--- src/rtl/arb_pkg.sv ---
`default_nettype none
// ============================================================================
// Module      : arb_pkg
// Description : Shared types and helpers for the round-robin arbiter.
// Revision    : 1.0 - initial release
// ============================================================================
package arb_pkg;

  localparam int ARB_MAX_REQ = 16;

  typedef enum logic [1:0] {
    IDLE   = 2'd0,
    GRANT  = 2'd1,
    LOCKED = 2'd2
  } arb_state_e;

  // Index width that never collapses to zero bits for tiny requester counts.
  function automatic int clog2_min1(input int n);
    return (n <= 2) ? 1 : $clog2(n);
  endfunction

endpackage
`default_nettype wire

--- src/rtl/rr_pick.sv ---
`default_nettype none
// ============================================================================
// Module      : rr_pick
// Description : Combinational rotate-priority picker (first set bit at or
//               after i_ptr, wrapping).
// Revision    : 1.0 - initial release
// ============================================================================
module rr_pick
  import arb_pkg::*;
#(
  parameter int NUM_REQ = 4,
  parameter int ID_W    = clog2_min1(NUM_REQ)
) (
  input  logic [NUM_REQ-1:0] i_req,
  input  logic [ID_W-1:0]    i_ptr,
  output logic               o_found,
  output logic [ID_W-1:0]    o_winner,
  output logic [NUM_REQ-1:0] o_onehot
);

  localparam logic [ID_W:0] C_NUM_REQ = (ID_W+1)'(NUM_REQ);

  logic [2*NUM_REQ-1:0] w_dbl;
  logic [NUM_REQ-1:0]   w_rot;
  logic [ID_W-1:0]      w_off;
  logic [ID_W:0]        w_sum;
  logic [ID_W-1:0]      w_winner;
  logic [NUM_REQ-1:0]   w_onehot;

  // Doubling the vector lets a plain right shift act as a rotate by i_ptr.
  assign w_dbl = {i_req, i_req} >> i_ptr;
  assign w_rot = w_dbl[NUM_REQ-1:0];

  always_comb begin
    w_off = '0;
    for (int k = NUM_REQ - 1; k >= 0; k--) begin
      if (w_rot[k]) begin
        w_off = ID_W'(k);
      end
    end
  end

  assign w_sum = {1'b0, i_ptr} + {1'b0, w_off};

  always_comb begin
    w_winner = '0;
    w_onehot = '0;
    if (w_sum >= C_NUM_REQ) begin
      w_winner = ID_W'(w_sum - C_NUM_REQ);
    end else begin
      w_winner = w_sum[ID_W-1:0];
    end
    if (|i_req) begin
      w_onehot[w_winner] = 1'b1;
    end
  end

  assign o_found  = |i_req;
  assign o_winner = w_winner;
  assign o_onehot = w_onehot;

endmodule
`default_nettype wire

--- src/rtl/rr_arbiter_n.sv ---
`default_nettype none
// ============================================================================
// Module      : rr_arbiter_n
// Description : N-requester round-robin arbiter with registered one-hot grant
//               and optional capped grant lock.
// Revision    : 1.0 - initial release
// ============================================================================
module rr_arbiter_n
  import arb_pkg::*;
#(
  parameter int NUM_REQ  = 4,
  parameter int LOCK_EN  = 1,
  parameter int MAX_HOLD = 8,
  parameter int ID_W     = clog2_min1(NUM_REQ)
) (
  input  logic               clk,
  input  logic               reset_n,
  input  logic [NUM_REQ-1:0] req,
  input  logic [NUM_REQ-1:0] lock,
  output logic [NUM_REQ-1:0] grant,
  output logic               grant_valid,
  output logic [ID_W-1:0]    grant_id,
  output logic               locked
);

  localparam int              HC_W       = $clog2(MAX_HOLD + 1);
  localparam logic [HC_W-1:0] C_MAX_HOLD = HC_W'(MAX_HOLD);
  localparam logic [ID_W-1:0] C_LAST     = ID_W'(NUM_REQ - 1);

  arb_state_e         r_state,       w_state;
  logic [NUM_REQ-1:0] r_grant,       w_grant;
  logic               r_grant_valid, w_grant_valid;
  logic [ID_W-1:0]    r_grant_id,    w_grant_id;
  logic [ID_W-1:0]    r_ptr,         w_ptr;
  logic [HC_W-1:0]    r_hold_cnt,    w_hold_cnt;
  logic               r_locked,      w_locked;

  logic               w_found;
  logic [ID_W-1:0]    w_winner;
  logic [NUM_REQ-1:0] w_onehot;
  logic               w_cont;

  rr_pick #(
    .NUM_REQ (NUM_REQ),
    .ID_W    (ID_W)
  ) u_pick (
    .i_req    (req),
    .i_ptr    (r_ptr),
    .o_found  (w_found),
    .o_winner (w_winner),
    .o_onehot (w_onehot)
  );

  assign w_cont = (LOCK_EN != 0) && (r_state != IDLE) &&
                  req[r_grant_id] && lock[r_grant_id] &&
                  (r_hold_cnt < C_MAX_HOLD);

  always_comb begin
    w_state    = r_state;
    w_grant    = r_grant;
    w_grant_id = r_grant_id;
    w_ptr      = r_ptr;
    w_hold_cnt = r_hold_cnt;
    w_locked   = 1'b0;
    if (w_cont) begin
      // Pointer already sits one past the holder, so it stays put.
      w_state    = LOCKED;
      w_hold_cnt = r_hold_cnt + HC_W'(1);
      w_locked   = 1'b1;
    end else if (w_found) begin
      w_state    = GRANT;
      w_grant    = w_onehot;
      w_grant_id = w_winner;
      w_ptr      = (w_winner == C_LAST) ? '0 : w_winner + ID_W'(1);
      w_hold_cnt = HC_W'(1);
    end else begin
      w_state    = IDLE;
      w_grant    = '0;
      w_grant_id = '0;
      w_hold_cnt = '0;
    end
    w_grant_valid = |w_grant;
  end

  always_ff @(posedge clk or negedge reset_n) begin
    if (!reset_n) begin
      r_state       <= IDLE;
      r_grant       <= '0;
      r_grant_valid <= 1'b0;
      r_grant_id    <= '0;
      r_ptr         <= '0;
      r_hold_cnt    <= '0;
      r_locked      <= 1'b0;
    end else begin
      r_state       <= w_state;
      r_grant       <= w_grant;
      r_grant_valid <= w_grant_valid;
      r_grant_id    <= w_grant_id;
      r_ptr         <= w_ptr;
      r_hold_cnt    <= w_hold_cnt;
      r_locked      <= w_locked;
    end
  end

`ifdef ARB_DEBUG
  always @(posedge clk) begin
    if (reset_n && r_grant_valid) begin
      $display("[%0t] arb grant_id=%0d locked=%0b hold=%0d", $time, r_grant_id, r_locked, r_hold_cnt);
    end
  end
`endif

  assign grant       = r_grant;
  assign grant_valid = r_grant_valid;
  assign grant_id    = r_grant_id;
  assign locked      = r_locked;

endmodule
`default_nettype wire

--- config.mk ---
export PLATFORM = asap7
export DESIGN_NAME = rr_arbiter_n
export DESIGN_NICKNAME = d
export VERILOG_FILES = /design/src/rtl/arb_pkg.sv /design/src/rtl/rr_pick.sv /design/src/rtl/rr_arbiter_n.sv
export SDC_FILE = /design/constraint.sdc
export NUM_CORES = 1
export LEC_CHECK = 0
export BUFFER_PORTS_ARGS = -buffer_cell BUFx2_ASAP7_75t_R
export CORE_MARGIN = 2.5
export CORE_UTILIZATION = 40
export CORNER = TC
export CTS_BUF_LIST = BUFx16f_ASAP7_75t_R
export CTS_CLUSTER_DIAMETER = 30
export DETAILED_ROUTE_END_ITERATION = 10
export PLACE_DENSITY_LB_ADDON = 0.25
export SYNTH_ARGS = -nofsm -noshare
export SYNTH_HDL_FRONTEND = slang
export SYNTH_SLANG_ARGS = --single-unit
--- constraint.sdc ---
# times in ps, capacitances in fF
create_clock -name clk -period 265 [get_ports clk]
set_input_delay 39.75 -clock clk [delete_from_list [all_inputs] [get_ports clk]]
set_output_delay 39.75 -clock clk [all_outputs]
set_load 1 [all_outputs]
==> reports/qor.txt, run 1 <==
Outcome -> finished clean
Measured slew at the worst slew-check pin -> 64.4 ps
Die area -> 116 µm²
Xor and xnor area share after synthesis -> 4.93%
Synth-to-layout area growth -> 31.6%
Maximum Capacitance Violations -> 0
FMAX -> 3840 MHz
Cell taking the most area after synthesis -> DFFASRHQNx1
Sequential fraction of the synthesis area -> 42.7%
Post-synth cell types -> 31
FFs w/ async S/R, synth -> 100%
Simple-gate share of the synthesized area -> 18.5%
Worst slack, placed -> 0.240 ps
Setup violations, final -> 0
Critical path endpoint category -> register
Vias in the first global route -> 954
Power, Total -> 0.000493 W
Post-synthesis compound-gate area fraction -> 22.6%
Clock sinks -> 15
FP Rows -> 20
Max-slew violation count -> 0
Cts hold-fix bufs -> 0
Top cells by area, synth -> DFFASRHQNx1, BUFx6f, OA211x2, INVx1, AO32x1
Synth Area per Inst -> 0.143 µm²
Ys flop type -> DFFASRHQNx1
Post-synth top area share -> 42.7%
Worst EP arrival -> 277 ps
Tmin final -> 260 ps
Yosys reg bits -> 15
Reg clk slew, reported paths -> 10 ps
Largest family of logic cells by synthesized area -> compound AO/OA/AOI/OAI gates
CTS tree -> done
Total number of yosys warnings -> 1
First-pass GRT wire length -> 416 µm
Net count, final -> 143
Setup Skew -> 1.34 ps
PwrDens -> 28100 mW/mm²
Detail Route Antenna Nets -> 0
Relative slew slack -> 79.9%
I/O Buffers -> 17
Clock Path Buffers -> 2
Final WL -> 261 µm
Die H -> 10.8 µm
CP required -> 282 ps
WL per Instance -> 1.52 µm
Initial core utilization -> 43.1%
Post-synthesis adder-cell area fraction -> 0%
Ports -> 18
Largest net degree at the start of global routing -> 16
Worst hold path class -> input pin to asynchronous set/reset pin
Vias per cell -> 5.62
Drt pass-1 iters -> 2
Tcrit/Tclk final -> 98.2%
Fraction of layout cells with a size suffix above 1 -> 41.7%
DPL Wire Length -> 214 µm
GR Util All Layers -> 2.78%
GRT Residual Overflow -> 0
Most instantiated cells after synthesis -> DFFASRHQNx1, INVx1
CP max FO -> 5
Worst-skew pair later-pin latency -> 35 ps
Cell Area, Synth -> 13.3 µm²
Placed Area -> 16.4 µm²
Leak Pwr -> 11.7 nW
H-tree levels -> 1
Final Wtd Congestion -> 0.462
Total number of vias -> 966
Fin worst setup slack -> 4.73 ps
Total CTS buffers -> 3
Hold Vio Cnt, Final -> 0
N_diodes -> 0
Drt initial violations -> 14
Area of the core -> 30.9 µm²
Root Driver -> BUFx16f
Startpoint types -> register
Fin area -> 17.5 µm²
Critical path class -> register to register
Die width -> 10.8 µm
DR DRC count -> 0
Count leader, synth -> DFFASRHQNx1
Synth Instances -> 93
VDD IR max -> 0.0146 V
flip-flops by register name (all words and copies together) (netlist names):
register     count
grant_id         2
r_hold_cnt       4
locked           1
grant            4
grant_valid      1
r_ptr            2
r_state          1
kinds of logic (layout without fill, tap and decap cells):
group	count (synthesis)	in the layout
xor+xnor	4	4
simple gates	27	27
compound gates	25	25
other cells	1	15
flops	15	15
buf+inv	21	46
timing repair:
| item | 4_1_cts | 5_1_grt |
|---|---|---|
| setup endpoints to repair | 0 | 5 |
| setup buffers | 0 | 1 |
| gates resized for setup | 0 | 2 |
cells in the final DEF, fill, tap and decap left out, types with 2 or more instances in the layout:
cell type,synthesis,final
AOI21x1,3,3
OA21x2,2,2
BUFx16f,0,3
TIEHIx1,1,15
AO21x1,2,2
DFFASRHQNx1,15,15
OAI21x1,4,4
INVx4,2,3
XOR2x2,2,2
OA211x2,5,5
BUFx2,0,17
INVx2,1,2
OR3x2,1,2
AO32x1,4,4
AND2x2,5,5
INVx1,13,12
NAND2x1,3,3
NOR2x1,5,5
BUFx3,0,8
AND3x1,4,4
OR3x1,5,4
power breakdown:
part           internal, W  switching (W)  total [W]
Combinational     0.000130       0.000121   0.000252
Sequential        0.000105      0.0000251   0.000130
Clock            0.0000801      0.0000305   0.000111
Total             0.000316       0.000177   0.000493
final timing paths:
path                                     from       endpoint  slack, ps  depth (start not counted)
worst max register to register       r_ptr[0]       grant[2]          5                          5
worst max-delay path                 r_ptr[0]       grant[2]          5                          5
max in group asynchronous             reset_n    grant_id[1]        239                          1
worst min register to register  r_hold_cnt[2]  r_hold_cnt[2]         72                          2
worst min-delay path                  reset_n       grant[0]         11                          1
min in group clk                      lock[2]    grant_id[1]         65                          5
worst max-delay path, stage by stage, from the launching register on:
cell and delay (ps):
DFFASRHQNx1 73, AO21x1 28, OA211x2 35, OR3x2 43, XOR2x2 38, AO32x1 24
metal layers:
metal	share of wire, %	track usage [%]	vias to the layer above	wire length [µm]
M7	0	0	-	0
M6	0	0	0	0
M5	2.7	0.726	0	7
M4	11	1.42	9	28
M3	49	5.53	50	127
M2	38	5.83	532	98
M1	-	-	375	-
through the flow:
| stage | util, % | TNS [ps] | hold WS [ps] | std cells |
|---|---|---|---|---|
| floorplan | - | 0 | 18.6 | 107 |
| global placement | 52.9 | 0 | 48.7 | 167 |
| detailed placement | 52.9 | 0 | 49.1 | 167 |
| CTS | 56.3 | 0 | 11.7 | 171 |
| global route | 56.7 | -0.146 | 11.1 | 172 |
| finish | 56.7 | 0 | 10.8 | 172 |
cell type report:
class                           count  area [µm²]
Tie cell                           15       0.656
Timing Repair Buffer               25        1.94
Multi-Input combinational cell     56        6.14
Inverter                           17       0.889
Tap cell                           40        1.17
Clock buffer                        3       0.962
Fill cell                         170        13.4
Sequential cell                    15        5.69
Clock inverter                      1      0.0875
No activity file was read; power rests on OpenSTA's default activity.
==> run 2: changes to the inputs <==
--- a/config.mk
+++ b/config.mk
@@ -9,7 +9,6 @@
 export CORE_MARGIN = 2.5
 export CORE_UTILIZATION = 40
 export CORNER = TC
-export CTS_BUF_LIST = BUFx16f_ASAP7_75t_R
 export CTS_CLUSTER_DIAMETER = 30
 export DETAILED_ROUTE_END_ITERATION = 10
 export PLACE_DENSITY_LB_ADDON = 0.25
==> run 2 against run 1 <==
Against the previous run:
- clock power shrank 66%
- sequential power is essentially flat
- final cell count grew 1.2%
- first-iteration DRC count grew 7.1%
- design area shrank 3.3%
- combinational power is essentially flat
- largest cell class unchanged
==> reports/qor.txt, run 2 (synthesized netlist as in run 1, its figures left out) <==
Outcome -> finished clean (unchanged)
Worst-skew pair later-pin latency -> 45 ps (was 35 ps)
Leak Pwr -> 10.6 nW (was 11.7 nW)
Setup Skew -> 3.85 ps (was 1.34 ps)
DPL Wire Length -> 214 µm (unchanged)
Clock sinks -> 15 (unchanged)
CP max FO -> 5 (unchanged)
Largest net degree at the start of global routing -> 16 (unchanged)
Setup violations, final -> 0 (unchanged)
Initial core utilization -> 43.1% (unchanged)
Tmin final -> 263 ps (was 260 ps)
GRT Residual Overflow -> 0 (unchanged)
Worst hold path class -> input pin to asynchronous set/reset pin (unchanged)
Net count, final -> 145 (was 143)
Worst EP arrival -> 292 ps (was 277 ps)
Root Driver -> BUFx2 (was BUFx16f)
Unrepaired setup endpoints after global routing -> yes
Most frequent cells in the layout -> BUFx2, DFFASRHQNx1, TIEHIx1 (unchanged)
Critical path class -> register to register (unchanged)
Total number of vias -> 996 (was 966)
Relative slew slack -> 80.0% (was 79.9%)
Ports -> 18 (unchanged)
Vias in the first global route -> 926 (was 954)
Area of the core -> 30.9 µm² (unchanged)
Tcrit/Tclk final -> 99.4% (was 98.2%)
Drt initial violations -> 15 (was 14)
Die area -> 116 µm² (unchanged)
Placed cell count -> 167 (unchanged)
PwrDens -> 24900 mW/mm² (was 28100 mW/mm²)
Die H -> 10.8 µm (unchanged)
H-tree levels -> 1 (unchanged)
Layout Cells excl Fill -> 174 (was 172)
Drt pass-1 iters -> 2 (unchanged)
I/O Buffers -> 17 (unchanged)
FMAX -> 3800 MHz (was 3840 MHz)
Worst slack, placed -> 0.240 ps (unchanged)
CP required -> 293 ps (was 282 ps)
Fin worst setup slack -> 1.52 ps (was 4.73 ps)
Measured slew at the worst slew-check pin -> 64.0 ps (was 64.4 ps)
Hold Vio Cnt, Final -> 0 (unchanged)
Clock Path Buffers -> 2 (unchanged)
First-pass GRT wire length -> 410 µm (was 416 µm)
Critical path endpoint category -> register (unchanged)
Hold WS -> 7.86 ps (was 10.8 ps)
Detail Route Antenna Nets -> 0 (unchanged)
DR DRC count -> 0 (unchanged)
Synth-to-layout area growth -> 27.3% (was 31.6%)
Maximum Capacitance Violations -> 0 (unchanged)
Final WL -> 263 µm (was 261 µm)
Final Wtd Congestion -> 0.462 (unchanged)
VDD IR max -> 0.0106 V (was 0.0146 V)
Max-slew violation count -> 0 (unchanged)
Total CTS buffers -> 3 (unchanged)
Reg clk slew, reported paths -> 31 ps (was 10 ps)
Die width -> 10.8 µm (unchanged)
Startpoint types -> register (unchanged)
Fraction of layout cells with a size suffix above 1 -> 42.5% (was 41.7%)
CTS tree -> done (unchanged)
Vias per cell -> 5.72 (was 5.62)
Most common cell after layout, fill and taps aside -> BUFx2 (unchanged)
WL per Instance -> 1.51 µm (was 1.52 µm)
N_diodes -> 0 (unchanged)
GR Util All Layers -> 2.78% (unchanged)
FP Rows -> 20 (unchanged)
[run 2: changes by cell type in the layout (fill, tap and decap cells not counted)]
cell     delta
BUFx3       +1
BUFx16f     -3
BUFx2       +4
[run 2: repair_timing]
action,CTS,global route
hold buffers,1,0
pin swaps,0,5
setup buffers,1,1
setup endpoints to repair,3,1
endpoints found under the hold margin,15,0
resized for setup,1,1
[run 2: routing by layer]
metal,track usage [%],wire (µm),up-vias
M1,-,-,379
M2,5.86,99,538
M3,5.29,121,67
M4,1.39,31,12
M5,1.05,10,0
M6,0,0,0
M7,0,0,-
[run 2: power breakdown]
part	switching, W	leakage, nW	internal [W]
combinational	0.000122	7.74	0.000133
sequential	0.0000239	2.54	0.000104
clock	0.0000246	0.307	0.0000135
total	0.000171	10.6	0.000251
[run 2: final timing paths]
check	startpoint	endpoint	slack, ps	cells after the start
hold / removal	reset_n	r_ptr[0]	8	2
hold reg to reg	r_hold_cnt[2]	r_hold_cnt[2]	70	2
setup reg to reg	r_ptr[0]	grant[2]	2	6
max in group asynchronous	reset_n	locked	236	2
setup / recovery	r_ptr[0]	grant[2]	2	6
min in group clk	lock[2]	grant_id[1]	47	5
[run 2: worst max-delay path, cell delays in order, from the launching register on]
cell         delay [ps]
DFFASRHQNx1          72
BUFx3                26
NAND2x1               8
OA211x2              35
OR3x2                45
XOR2x2               37
AO32x1               24
[run 2: through the flow]
stage,cell area [µm²],setup TNS (ps),util [%],power (W)
after global routing,16.9,-4.05,54.8,0.000439
after global placement,16.4,0,52.9,0.000376
after CTS,16.8,0,54.5,0.000420
final,16.9,0,54.8,0.000421
after detailed placement,16.4,0,52.9,0.000378
after floorplan,13.9,0,-,0.000326
[run 2: area by class of cell]
cell class              instances  area (µm²)
clock buffers                   3       0.219
inverters                      17       0.889
clock inverters                 1      0.0875
fillers                       180        14.0
multi-input cells              56        6.14
flip-flops and latches         15        5.69
tie cells                      15       0.656
well taps                      40        1.17
repair buffers                 27        2.10
